## src/rtl/btn_conditioner_pkg.sv

```systemverilog
// Shared definitions for push-button conditioning: repeat FSM encoding and
// default timing constants (also used by the clock-speed switcher).
package btn_conditioner_pkg;

    typedef enum logic [1:0] {
        RPT_IDLE   = 2'd0,
        RPT_HOLD   = 2'd1,
        RPT_REPEAT = 2'd2
    } rpt_state_t;

    localparam int DEFAULT_N_BTN           = 5;
    localparam int DEFAULT_DEBOUNCE_CYCLES = 1_000_000;
    localparam int DEFAULT_REPEAT_DELAY    = 50_000_000;
    localparam int DEFAULT_REPEAT_PERIOD   = 10_000_000;

    // Counter width able to hold 0..max(a,b)-1, never narrower than one bit.
    function automatic int ctr_width(input int a, input int b);
        int m;
        m = (a > b) ? a : b;
        return (m < 2) ? 1 : $clog2(m);
    endfunction

endpackage

```

## src/rtl/btn_debounce_channel.sv

```systemverilog
// One button: 2-flop synchronizer, stability-counter debounce, press/release
// pulses and a hold-to-repeat FSM. All outputs come straight from flops.
module btn_debounce_channel
    import btn_conditioner_pkg::*;
#(
    parameter int DEBOUNCE_CYCLES = DEFAULT_DEBOUNCE_CYCLES,
    parameter int REPEAT_DELAY    = DEFAULT_REPEAT_DELAY,
    parameter int REPEAT_PERIOD   = DEFAULT_REPEAT_PERIOD
) (
    input  logic clk,
    input  logic rst,
    input  logic btn_raw,
    output logic level,
    output logic pulse_press,
    output logic pulse_release,
    output logic pulse_repeat
);

    localparam int CNT_W  = ctr_width(DEBOUNCE_CYCLES, DEBOUNCE_CYCLES);
    localparam int RCNT_W = ctr_width(REPEAT_DELAY, REPEAT_PERIOD);

    localparam logic [CNT_W-1:0]  CNT_LAST    = CNT_W'(DEBOUNCE_CYCLES - 1);
    localparam logic [RCNT_W-1:0] DELAY_LAST  = RCNT_W'(REPEAT_DELAY - 1);
    localparam logic [RCNT_W-1:0] PERIOD_LAST = RCNT_W'(REPEAT_PERIOD - 1);

    logic              s1_reg;
    logic              s2_reg;
    logic              level_reg, level_next;
    logic [CNT_W-1:0]  cnt_reg, cnt_next;
    logic              press_reg, press_next;
    logic              release_reg, release_next;
    logic              repeat_reg, repeat_next;
    rpt_state_t        state_reg, state_next;
    logic [RCNT_W-1:0] rcnt_reg, rcnt_next;

    logic differs;
    logic accept;
    logic rise;
    logic fall;

    assign differs = (s2_reg != level_reg);
    assign accept  = differs && (cnt_reg == CNT_LAST);
    assign rise    = accept && s2_reg;
    assign fall    = accept && !s2_reg;

    // Debounce: any sample agreeing with the current level restarts the count.
    always_comb begin
        level_next   = level_reg;
        cnt_next     = '0;
        press_next   = rise;
        release_next = fall;
        if (differs) begin
            if (cnt_reg == CNT_LAST) begin
                level_next = s2_reg;
            end else begin
                cnt_next = cnt_reg + CNT_W'(1);
            end
        end
    end

    // Repeat FSM; release has priority over a coinciding repeat slot.
    always_comb begin
        state_next  = state_reg;
        rcnt_next   = rcnt_reg;
        repeat_next = 1'b0;
        case (state_reg)
            RPT_IDLE: begin
                rcnt_next = '0;
                if (rise) begin
                    state_next  = RPT_HOLD;
                    repeat_next = 1'b1;
                end
            end
            RPT_HOLD: begin
                if (fall) begin
                    state_next = RPT_IDLE;
                    rcnt_next  = '0;
                end else if (rcnt_reg == DELAY_LAST) begin
                    state_next  = RPT_REPEAT;
                    rcnt_next   = '0;
                    repeat_next = 1'b1;
                end else begin
                    rcnt_next = rcnt_reg + RCNT_W'(1);
                end
            end
            RPT_REPEAT: begin
                if (fall) begin
                    state_next = RPT_IDLE;
                    rcnt_next  = '0;
                end else if (rcnt_reg == PERIOD_LAST) begin
                    rcnt_next   = '0;
                    repeat_next = 1'b1;
                end else begin
                    rcnt_next = rcnt_reg + RCNT_W'(1);
                end
            end
            default: begin
                state_next = RPT_IDLE;
                rcnt_next  = '0;
            end
        endcase
    end

    always_ff @(posedge clk or posedge rst) begin
        if (rst) begin
            s1_reg      <= 1'b0;
            s2_reg      <= 1'b0;
            level_reg   <= 1'b0;
            cnt_reg     <= '0;
            press_reg   <= 1'b0;
            release_reg <= 1'b0;
            repeat_reg  <= 1'b0;
            state_reg   <= RPT_IDLE;
            rcnt_reg    <= '0;
        end else begin
            s1_reg      <= btn_raw;
            s2_reg      <= s1_reg;
            level_reg   <= level_next;
            cnt_reg     <= cnt_next;
            press_reg   <= press_next;
            release_reg <= release_next;
            repeat_reg  <= repeat_next;
            state_reg   <= state_next;
            rcnt_reg    <= rcnt_next;
        end
    end

    assign level         = level_reg;
    assign pulse_press   = press_reg;
    assign pulse_release = release_reg;
    assign pulse_repeat  = repeat_reg;

endmodule

```

## src/rtl/btn_conditioner.sv

```systemverilog
// Board push-button conditioner: one independent debounce channel per button,
// outputs concatenated in {C, D, U, R, L} bit order.
module btn_conditioner
    import btn_conditioner_pkg::*;
#(
    parameter int N_BTN           = DEFAULT_N_BTN,
    parameter int DEBOUNCE_CYCLES = DEFAULT_DEBOUNCE_CYCLES,
    parameter int REPEAT_DELAY    = DEFAULT_REPEAT_DELAY,
    parameter int REPEAT_PERIOD   = DEFAULT_REPEAT_PERIOD
) (
    input  logic             clk,
    input  logic             rst,
    input  logic [N_BTN-1:0] btn_raw,
    output logic [N_BTN-1:0] btn_level,
    output logic [N_BTN-1:0] btn_press,
    output logic [N_BTN-1:0] btn_release,
    output logic [N_BTN-1:0] btn_repeat
);

    generate
        for (genvar gi = 0; gi < N_BTN; gi++) begin : g_chan
            btn_debounce_channel #(
                .DEBOUNCE_CYCLES (DEBOUNCE_CYCLES),
                .REPEAT_DELAY    (REPEAT_DELAY),
                .REPEAT_PERIOD   (REPEAT_PERIOD)
            ) u_chan (
                .clk           (clk),
                .rst           (rst),
                .btn_raw       (btn_raw[gi]),
                .level         (btn_level[gi]),
                .pulse_press   (btn_press[gi]),
                .pulse_release (btn_release[gi]),
                .pulse_repeat  (btn_repeat[gi])
            );
        end
    endgenerate

endmodule

```

## config.mk

```make
export PLATFORM = ihp-sg13g2
export DESIGN_NAME = btn_conditioner
export DESIGN_NICKNAME = d
export VERILOG_FILES = /design/src/rtl/btn_conditioner_pkg.sv /design/src/rtl/btn_debounce_channel.sv /design/src/rtl/btn_conditioner.sv
export SDC_FILE = /design/constraint.sdc
export NUM_CORES = 1
export LEC_CHECK = 0
export ABC_AREA = 1
export BUFFER_PORTS_ARGS = -buffer_cell sg13g2_buf_2
export CAP_MARGIN = 20
export CORE_ASPECT_RATIO = 1.1
export CORE_MARGIN = 24
export CORE_UTILIZATION = 55
export DETAILED_ROUTE_END_ITERATION = 16
export PLACE_DENSITY = 0.75
export SLEW_MARGIN = 20
export SYNTH_ARGS = -nofsm -noshare
export SYNTH_HDL_FRONTEND = slang
export SYNTH_SLANG_ARGS = --single-unit
```

## constraint.sdc

```tcl
create_clock -name clk -period 16.85 [get_ports clk]
set_clock_uncertainty 0.1 [all_clocks]
set_input_delay 3.37 -clock clk [delete_from_list [all_inputs] [get_ports clk]]
set_output_delay 3.37 -clock clk [all_outputs]
set_load 0.05 [all_outputs]
```

==> metrics.yaml, run 1 <==
outcome:
  status: "finished clean"
cts:
  numCtsBuffers: 43
  h-tree-depth: 3
  cts_resized: 0
  cts_root_buf: "buf_8"
  cts_setup_buffers: 0
  cts_hold_buf: 0
  numClockSinks: 270
  cts_buffer_depth: 3
  clk_pin_slew_worst_paths_ps: 30
  clk-insertion-delay-late_ps: 310
  tritoncts: "built"
setup_path:
  cpLargestDelayFamily: "buffers and inverters"
  cpMostUsedCell: "buf_1"
  crit_fanout: 8
  slowest_delay_ps: 250
  worstSetupEndpointType: "async pin"
  cp_cell_sequence: "buf_2 > inv_1 > buf_1 > buf_1 > buf_1 > buf_1 > buf_1"
  worst_setup_path_start_kind: "input port"
  rrSetupSlack_ps: 14670
  crit_arrival_ps: 4780
  critPathRequiredTime_ps: 16870
  critical_path_buf_inv_count: 7
  slowest_stage: "buf_1"
  critPathKind: "in2async"
detailed_routing:
  wl_metal3_mm: 13.89
  metal2_length_mm: 18.50
  drt-initial-drc-count: 506
  wire_per_inst_um: 20.83
  routed_wl_mm: 32.81
  drtPass1Iterations: 5
  via_per_inst: 6.004
  via_count: 9456
  drcViolationCount: 0
  routed-wl-metal4_um: 417
  ant_nets: 0
global_route:
  grt_pass1_wl_mm: 55.13
  grt_max_degree: 9
  grt_overflow: 0
  antenna_found_initial: 0
  grt_pass1_vias: 9492
  grtUsageTotal: 0.06918
timing:
  finalCritPeriodShare: 0.2827
  tightest_slew_ps: 380.2
  slew_headroom: 0.8484
  final.setup.tns_ps: 0
  setup_viol: 0
  slew_viol_final: 0
  fmax_mhz: 209.9
  hold_violations: 0
  hold_ws_ps: 91.58
  rsz0062_at_grt: "no"
  drv_fanout: 0
  period_needed_ps: 4763
finish:
  syn2layout_area_growth_pct: 10.49
  utilization: 0.6255
  drive_above_1_share: 0.08571
  num_antenna_cells: 0
  largest_reg_flops: 130
  fin_area_um2: 25280
  regArea_um2: 13230
  nets: 1577
  fillerInstances: 1979
  multi_input_area_um2: 8020
floorplanning:
  num_tap_cells: 0
  dieArea_um2: 63510
  core_area_um2: 40420
  start_util: 0.5662
  fp.dieW_um: 242.5
  io_pins: 27
  die_height_um: 261.9
  fp-row-count: 55
place:
  gp_congestion: 0.4871
  dp_hpwl_mm: 24.37
  placed_area_um2: 23250
  io_buffers: 26
synth:
  ys_ff_latch: 270
  synth-simple-area-share: 0.3286
  ys.warnings.count: 1
  synthCells: 1481
  synth_xor_area_frac: 0.001903
  syn_area_um2: 22880
  synth_comb_area_leader: "simple AND/OR/NAND/NOR gates"
  synthMuxAreaShare: 0
  syn_area_per_cell_um2: 15.45
  synth_nets: 1488
  synth_compound_area_frac: 0.01998
  seq_area_frac_synth: 0.5781
  ys_types: 24
power_and_ir_drop:
  power_density_nw_per_um2: 57.64
  leakage_nw: 1086
  vdd_drop_max_mv: 0.7297
min_path:
  hold_path.class: "reg2reg"
job:
  drv_cap: 0
==> layout make-up <==
type	instances	area share
Clock buffer	49	0.08016
Clock inverter	1	0.0002871
Inverter	255	0.05490
Multi-Input combinational cell	922	0.3172
Sequential cell	270	0.5232
Timing Repair Buffer	78	0.02426
==> stage by stage <==
step | instances | total power [mW] | worst slack (ps)
floorplan | 1481 | 0.8999 | 8613
CTS | 1575 | 1.463 | 12070
global route | 1575 | 1.486 | 11970
detailed placement | 1525 | 0.8951 | 11740
global placement | 1525 | 0.8946 | 11760
finish | 1575 | 1.457 | 12090
==> worst paths after layout <==
check,startpoint,end,depth (start not counted)
max,rst,g_chan[2].u_chan.pulse_repeat$_DFF_PP0_,7
min,g_chan[0].u_chan.s1_reg$_DFF_PP0_,g_chan[0].u_chan.s2_reg$_DFF_PP0_,0
max reg2reg,g_chan[1].u_chan.rcnt_reg[0]$_DFF_PP0_,g_chan[1].u_chan.rcnt_reg[22]$_DFF_PP0_,11
min reg2reg,g_chan[0].u_chan.s1_reg$_DFF_PP0_,g_chan[0].u_chan.s2_reg$_DFF_PP0_,0
max in group clk,g_chan[4].u_chan.level$_DFFE_PP0P_,btn_level[4],1
min in group asynchronous,rst,g_chan[0].u_chan.cnt_reg[17]$_DFF_PP0_,2
==> Yosys cell counts <==
library cell	count	area, µm²
nor2_1	280	2032
dfrbpq_1	270	13230
inv_1	255	1388
nor3_1	221	2005
nand2_1	142	1031
nand3_1	48	435.5
a21oi_1	35	317.5
buf_1	34	246.8
nand4_1	33	359.3
nor4_1	27	293.9
nor2b_1	26	235.9
nor3_2	25	408.2
nand2b_1	20	181.4
nor2b_2	15	190.5
o21ai_1	14	127.0
nand2_2	10	108.9
nor2_2	8	87.09
and2_1	6	54.43
and3_1	4	50.80
xnor2_1	3	43.55
or2_1	2	18.14
a21o_1	1	12.70
nand2b_2	1	14.52
nand3b_1	1	12.70
==> layout by cell type, fill, tap and decap left out <==
master / n
nor2_1: 280
dfrbpq_1: 270
inv_1: 255
nor3_1: 221
nand2_1: 142
buf_1: 52
nand3_1: 48
buf_16: 40
a21oi_1: 35
nand4_1: 33
nor4_1: 27
nor2b_1: 26
buf_2: 26
nor3_2: 25
nand2b_1: 20
nor2b_2: 15
o21ai_1: 14
nand2_2: 10
buf_8: 9
nor2_2: 8
and2_1: 6
and3_1: 4
xnor2_1: 3
or2_1: 2
nand2b_2: 1
nand3b_1: 1
a21o_1: 1
inv_2: 1
==> layer usage <==
metal | GRT usage | vias to the layer above | share of wire
Metal5 | 0 | - | 0.000030
Metal4 | 0 | 2 | 0.013
Metal3 | 0.1074 | 106 | 0.42
Metal2 | 0.1760 | 4217 | 0.56
Metal1 | - | 5131 | -
==> kinds of logic after synthesis <==
logic type | Yosys count
flops | 270
xor+xnor | 3
compound gates | 50
buf+inv | 289
simple gates | 869
==> report_power, final <==
part | switching (mW) | internal [mW]
clock | 0.186 | 0.383
sequential | 0.00128 | 0.871
combinational | 0.0120 | 0.00356
total | 0.199 | 1.26
(Power assumes the default switching activity.)
==> run 2, diff against run 1 <==
--- a/config.mk
+++ b/config.mk
@@ -5,14 +5,14 @@
 export SDC_FILE = /design/constraint.sdc
 export NUM_CORES = 1
 export LEC_CHECK = 0
-export ABC_AREA = 1
+export ABC_AREA = 0
 export BUFFER_PORTS_ARGS = -buffer_cell sg13g2_buf_2
 export CAP_MARGIN = 20
 export CORE_ASPECT_RATIO = 1.1
 export CORE_MARGIN = 24
 export CORE_UTILIZATION = 55
 export DETAILED_ROUTE_END_ITERATION = 16
-export PLACE_DENSITY = 0.75
+export PLACE_DENSITY = 0.77
 export SLEW_MARGIN = 20
 export SYNTH_ARGS = -nofsm -noshare
 export SYNTH_HDL_FRONTEND = slang
==> constraint.sdc (replaced) <==
create_clock -name clk -period 4.2 [get_ports clk]
set_clock_uncertainty 0.1 [all_clocks]
set_input_delay 0.84 -clock clk [delete_from_list [all_inputs] [get_ports clk]]
set_output_delay 0.84 -clock clk [all_outputs]
set_load 0.05 [all_outputs]
==> run 2 against run 1 <==
Net effect: count of clock-buffer cells in the layout is the same; highest routed layer unchanged; critical endpoint is now g_chan[1].u_chan.rcnt_reg[19]$_DFF_PP0_; setup slack lost 9900 ps; critical path depth shrank 2; clock power grew to 4.0 times the previous value; sequential share of layout area shrank 3.0 points; largest power group unchanged.
==> metrics.yaml, run 2 <==
outcome:
  status: "finished clean"  # unchanged
detailed_routing:
  via_count: 9565  # was 9456
  drt-initial-drc-count: 548  # was 506
  routed_wl_mm: 34.61  # was 32.81 mm
  ant_nets: 0  # unchanged
  drtPass1Iterations: 5  # unchanged
  wire_per_inst_um: 23.64  # was 20.83 µm
  via_per_inst: 6.533  # was 6.004
  drcViolationCount: 0  # unchanged
floorplanning:
  start_util: 0.5620  # was 0.5662
  io_pins: 27  # unchanged
  fp.dieW_um: 251.6  # was 242.5 µm
  num_tap_cells: 0  # unchanged
  die_height_um: 272.0  # was 261.9 µm
  core_area_um2: 44620  # was 40420 µm²
  fp-row-count: 58  # was 55
  dieArea_um2: 68420  # was 63510 µm²
timing:
  finalCritPeriodShare: 0.4842
  slew_headroom: 0.7917  # was 0.8484
  final.setup.tns_ps: 0  # unchanged
  setup_viol: 0  # unchanged
  rsz0062_at_grt: "no"  # unchanged
  slew_viol_final: 0  # unchanged
  fmax_mhz: 491.8
  hold_ws_ps: 91.07  # was 91.58 ps
  hold_violations: 0  # unchanged
  drv_fanout: 0  # unchanged
  period_needed_ps: 2033
  tightest_slew_ps: 522.3  # was 380.2 ps
synth:
  synthCells: 1443  # was 1481
  ys_dominant_reg_cell: "dfrbpq_1"  # unchanged
  synth_nets: 1450  # was 1488
  syn_area_um2: 25080  # was 22880 µm²
  syn_area_per_cell_um2: 17.38  # was 15.45 µm²
  synth.most_common_cell: "dfrbpq_1"  # was nor2_1
  synth_top_cell_by_area: "dfrbpq_1"  # unchanged
  ys_top_cells_by_count: "dfrbpq_1 (270), nor2_1 (198), xnor2_1 (113)"  # was nor2_1 (280), dfrbpq_1 (270), inv_1 (255)
  seq_area_frac_synth: 0.5275  # was 0.5781
  ys.warnings.count: 1  # unchanged
  netlist.area_leader.share: 0.5275  # was 0.5781
  ys_types: 33  # was 24
  synth_area_leaders: "dfrbpq_1 (53%), xnor2_1 (6.5%), xor2_1 (6.2%)"  # was dfrbpq_1 (58%), nor2_1 (8.9%), nor3_1 (8.8%)
  ys_ff_latch: 270  # unchanged
setup_path:
  crit_fanout: 8  # unchanged
  crit_arrival_ps: 2110  # was 4780 ps
  worst_setup_path_start_kind: "flop"  # was input port
  critPathRequiredTime_ps: 4270  # was 16870 ps
  worstSetupEndpointType: "flop"  # was async pin
  critPathKind: "reg2reg"  # was in2async
global_route:
  grt_pass1_wl_mm: 58.51  # was 55.13 mm
  grt_pass1_vias: 9825  # was 9492
  grt_max_degree: 9  # unchanged
  antenna_found_initial: 0  # unchanged
  grt_overflow: 0  # unchanged
  grtUsageTotal: 0.06806  # was 0.06918
cts:
  cts_hold_buf: 0  # unchanged
  numClockSinks: 270  # unchanged
  clk_pin_slew_worst_paths_ps: 30  # about the same
  clk-insertion-delay-late_ps: 310  # about the same
  cts_resized: 0  # unchanged
  cts_setup_buffers: 0  # unchanged
  cts_root_buf: "buf_8"  # unchanged
  numCtsBuffers: 43  # unchanged
  cts_buffer_depth: 3  # unchanged
  h-tree-depth: 3  # unchanged
  tritoncts: "built"  # unchanged
finish:
  final_common_cell: "dfrbpq_1"  # was nor2_1
  layout_common_cells: "dfrbpq_1 (270), nor2_1 (198), xnor2_1 (113)"  # was nor2_1 (280), dfrbpq_1 (270), inv_1 (255)
  nets: 1466  # was 1577
  num_antenna_cells: 0  # unchanged
  largest_reg_flops: 130  # unchanged
  syn2layout_area_growth_pct: 7.047  # was 10.49%
  utilization: 0.6016  # was 0.6255
  drive_above_1_share: 0.07104  # was 0.08571
  final_cell_count_no_fill: 1464  # was 1575
place:
  io_buffers: 26  # unchanged
  dp_hpwl_mm: 24.85  # was 24.37 mm
  placedCellCount: 1414  # was 1525
  gp_congestion: 0.4548  # was 0.4871
job:
  drv_cap: 0  # unchanged
power_and_ir_drop:
  power_density_nw_per_um2: 218.1  # was 57.64 nW/µm²
  vdd_drop_max_mv: 3.968  # was 0.7297 mV
  leakage_nw: 1252  # was 1086 nW
min_path:
  hold_path.class: "reg2reg"  # unchanged
run 2: cell types whose count changed after synthesis, sizes merged, moves of 89 or more:
cell   previous run  this run
inv             255        49
nor3            246       109
xnor2             3       113
xor2              0       107
nor2            288       198
buf              34       123
run 2: area by class of cell:
cell class                      instances  area [µm²]
Sequential cell                       270       13230
Clock buffer                           49        2027
Inverter                               49       270.3
Timing Repair Buffer                   94       729.4
Clock inverter                          1       7.258
Fill cell                            2210       17780
Multi-Input combinational cell       1001       10580
run 2: worst paths after layout:
kind | from | to | slack, ps | cells after the start
max | g_chan[1].u_chan.rcnt_reg[0]$_DFF_PP0_ | g_chan[1].u_chan.rcnt_reg[19]$_DFF_PP0_ | 2170 | 5
max reg2reg | g_chan[1].u_chan.rcnt_reg[0]$_DFF_PP0_ | g_chan[1].u_chan.rcnt_reg[19]$_DFF_PP0_ | 2170 | 5
min in group asynchronous | rst | g_chan[0].u_chan.rcnt_reg[1]$_DFF_PP0_ | 690 | 2
min | g_chan[0].u_chan.s1_reg$_DFF_PP0_ | g_chan[0].u_chan.s2_reg$_DFF_PP0_ | 90 | 0
max in group asynchronous | rst | g_chan[3].u_chan.cnt_reg[12]$_DFF_PP0_ | 2300 | 7
min reg2reg | g_chan[0].u_chan.s1_reg$_DFF_PP0_ | g_chan[0].u_chan.s2_reg$_DFF_PP0_ | 90 | 0
run 2: critical path, cell delays in order (launching register included):
cell and delay, ps:
dfrbpq_1 220, nand4_1 460, nor2_1 280, nand4_1 360, a22oi_1 370, nor3_1 110
run 2: logic make-up after synthesis:
family                 Yosys count  synth area share
multiplexers                     4          0.002894
buffers and inverters          172           0.05050
AND/OR/NAND/NOR                742            0.2776
XOR/XNOR                       220            0.1273
flip-flops                     270            0.5275
AO/OA/AOI/OAI                   35           0.01417
run 2: metrics by stage:
stage / power [mW] / worst slack [ps] / cell area [µm²]
4_1_cts: 5.883 / 2211 / 26840
2_1_floorplan: 3.594 / 746.6 / 25080
3_5_place_dp: 3.600 / 1975 / 24810
3_3_place_gp: 3.597 / 2024 / 24810
6_report: 5.855 / 2167 / 26840
5_1_grt: 5.986 / 2020 / 26840
run 2: layer usage:
layer	routed length [µm]	part of all wire	up-vias	GRT usage
Metal5	4	0.00012	-	0
Metal4	626	0.018	2	0.0007015
Metal3	14690	0.42	135	0.1040
Metal2	19290	0.56	4337	0.1749
Metal1	-	-	5091	-
run 2: power breakdown:
part           total [mW]  switching (mW)  internal [mW]
logic              0.0643          0.0480         0.0161
clock network        2.28           0.748           1.54
registers            3.51          0.0101           3.50
==> run 3, diff against run 2 <==
==> constraint.sdc (replaced) <==
create_clock -name clk -period 1.8 [get_ports clk]
set_clock_uncertainty 0.1 [all_clocks]
set_input_delay 0.36 -clock clk [delete_from_list [all_inputs] [get_ports clk]]
set_output_delay 0.36 -clock clk [all_outputs]
set_load 0.05 [all_outputs]
==> run 3 against run 2 <==
Net effect: sequential cell count unchanged; die area stayed put; clock power up 130%; register-to-register slack worse by 2000 ps; fmax up 27%; sequential share of layout area decreased by 0.41 points; count of clock-buffer cells in the layout is the same; critical path type unchanged; setup slack got worse by 2000 ps; largest power group unchanged; sequential power rose by 130%; non-clock buffer count increased by 21.
==> metrics.yaml, run 3 (synthesis gave the netlist of run 2 again) <==
timing:
  slew_viol_final: 0  # unchanged
  setup_viol: 0  # unchanged
  period_needed_ps: 1598  # was 2033 ps
  slew_headroom: 0.8372  # was 0.7917
  hold_violations: 0  # unchanged
  final.setup.tns_ps: 0  # unchanged
  finalCritPeriodShare: 0.8879  # was 0.4842
  rsz0062_at_grt: "no"  # unchanged
  drv_fanout: 0  # unchanged
  tightest_slew_ps: 408.1  # was 522.3 ps
  fmax_mhz: 625.7  # was 491.8 MHz
floorplanning:
  core_area_um2: 44620  # unchanged
  num_tap_cells: 0  # unchanged
  fp.dieW_um: 251.6  # unchanged
  start_util: 0.5620  # unchanged
  fp-row-count: 58  # unchanged
  io_pins: 27  # unchanged
  die_height_um: 272.0  # unchanged
  dieArea_um2: 68420  # unchanged
job:
  drv_cap: 0  # unchanged
detailed_routing:
  top_layer_used: "Metal5"  # unchanged
  wire_per_inst_um: 23.97  # was 23.64 µm
  drtPass1Iterations: 4  # was 5
  drcViolationCount: 0  # unchanged
  via_count: 9782  # was 9565
  via_per_inst: 6.587  # was 6.533
  wl_metal3_mm: 14.87  # was 14.69 mm
  metal2_length_mm: 19.98  # was 19.29 mm
  routed-wl-metal4_um: 730  # was 626 µm
  ant_nets: 0  # unchanged
  drt-initial-drc-count: 471  # was 548
  routed_wl_mm: 35.59  # was 34.61 mm
place:
  dp_hpwl_mm: 25.72  # was 24.85 mm
  gp_congestion: 0.4562  # was 0.4548
  io_buffers: 26  # unchanged
  placed_area_um2: 25020  # was 24810 µm²
setup_path:
  critPathRequiredTime_ps: 1870  # was 4270 ps
  critPathKind: "reg2reg"  # unchanged
  worst_setup_path_start_kind: "flop"  # unchanged
  worstSetupEndpointType: "flop"  # unchanged
  crit_arrival_ps: 1670  # was 2110 ps
  crit_fanout: 6  # was 8
global_route:
  grt_max_degree: 9  # unchanged
  grt_pass1_vias: 9940  # was 9825
  grtUsageTotal: 0.06927  # was 0.06806
  grt_overflow: 0  # unchanged
  grt_pass1_wl_mm: 59.57  # was 58.51 mm
  antenna_found_initial: 0  # unchanged
power_and_ir_drop:
  vdd_drop_max_mv: 7.542  # was 3.968 mV
  switchingPower_mw: 1.892  # was 0.8061 mW
  leakage_nw: 1252  # about the same
  p_int_mw: 11.79  # was 5.048 mW
  combPwrFrac: 0.012  # was 0.011
  sequentialPowerShare: 0.598  # was 0.599
  p_sw_frac: 0.1383  # was 0.1377
  power_density_nw_per_um2: 505.5  # was 218.1 nW/µm²
  pwr-share-clk: 0.390  # about the same
finish:
  nets: 1487  # was 1466
  num_antenna_cells: 0  # unchanged
  drive_above_1_share: 0.07677  # was 0.07104
  regArea_um2: 13230  # unchanged
  largest_reg_flops: 130  # unchanged
  multi_input_area_um2: 10580  # unchanged
  fin_area_um2: 27070  # was 26840 µm²
  layout_common_cells: "dfrbpq_1 (270), nor2_1 (198), xnor2_1 (113)"  # unchanged
  fillerInstances: 2172  # was 2210
  syn2layout_area_growth_pct: 7.944  # was 7.047%
  final_common_cell: "dfrbpq_1"  # unchanged
cts:
  numCtsBuffers: 43  # unchanged
  cts_buffer_depth: 3  # unchanged
  clk-insertion-delay-late_ps: 310  # about the same
  numClockSinks: 270  # unchanged
  h-tree-depth: 3  # unchanged
  clk_pin_slew_worst_paths_ps: 30  # about the same
  tritoncts: "built"  # unchanged
  cts_root_buf: "buf_8"  # unchanged
outcome:
  status: "finished clean"  # unchanged
min_path:
  hold_path.class: "in2reg"  # was reg2reg
## run 3: layer usage
layer,vias up,global-route usage
Metal2,4474,0.1807
Metal5,-,0
Metal3,162,0.1038
Metal4,5,0.0005102
Metal1,5141,-
## run 3: cell type report
| type | instances | share of cell area |
|---|---|---|
| Clock inverter | 1 | 0.0002681 |
| Timing Repair Buffer | 115 | 0.03485 |
| Inverter | 49 | 0.01039 |
| Clock buffer | 49 | 0.07487 |
| Multi-Input combinational cell | 1001 | 0.3910 |
| Sequential cell | 270 | 0.4886 |
## run 3: final timing paths
path / end / startpoint / cells after the start / slack (ps)
setup / recovery: g_chan[3].u_chan.rcnt_reg[17]$_DFF_PP0_ / g_chan[3].u_chan.rcnt_reg[0]$_DFF_PP0_ / 6 / 200
hold / removal: g_chan[2].u_chan.s1_reg$_DFF_PP0_ / btn_raw[2] / 1 / 50
setup reg to reg: g_chan[3].u_chan.rcnt_reg[17]$_DFF_PP0_ / g_chan[3].u_chan.rcnt_reg[0]$_DFF_PP0_ / 6 / 200
hold reg to reg: g_chan[3].u_chan.s2_reg$_DFF_PP0_ / g_chan[3].u_chan.s1_reg$_DFF_PP0_ / 0 / 90
max in group asynchronous: g_chan[0].u_chan.cnt_reg[0]$_DFF_PP0_ / rst / 5 / 810
min in group asynchronous: g_chan[3].u_chan.cnt_reg[17]$_DFF_PP0_ / rst / 2 / 200
## run 3: what timing repair did
action / 4_1_cts / 5_1_grt
hold endpoints to repair: 0 / 1
gates resized for setup: 0 / 0
setup buffers: 0 / 0
hold buffers: 0 / 1
## run 3: power groups by stage
| stage | combinational (mW) | sequential (mW) | clock [mW] |
|---|---|---|---|
| after CTS | 0.170 | 8.18 | 5.39 |
| final | 0.168 | 8.18 | 5.33 |
| after global placement | 0.164 | 8.25 | 0 |
| after detailed placement | 0.169 | 8.25 | 0 |
| after global routing | 0.188 | 8.18 | 5.60 |
| after floorplan | 0.103 | 8.24 | 0 |
## run 3: critical path, cell delays in order, from the launching register on
cell and delay (ps):
dfrbpq_1 220, and4_1 200, nand4_1 330, buf_1 200, nor4_1 220, xnor2_1 110, nor3_1 80
## run 3: per-stage QoR
| step | setup WS [ps] | total power [mW] | std cells | hold WS [ps] | utilization |
|---|---|---|---|---|---|
| floorplan | 430.0 | 8.345 | 1443 | 83.58 | - |
| global placement | 228.9 | 8.410 | 1434 | 83.67 | 0.5607 |
| detailed placement | 218.2 | 8.417 | 1434 | 84.22 | 0.5607 |
| CTS | 194.3 | 13.75 | 1484 | 13.67 | 0.6063 |
| global route | 40.27 | 13.98 | 1485 | 6.217 | 0.6067 |
| finish | 201.7 | 13.68 | 1485 | 45.39 | 0.6067 |
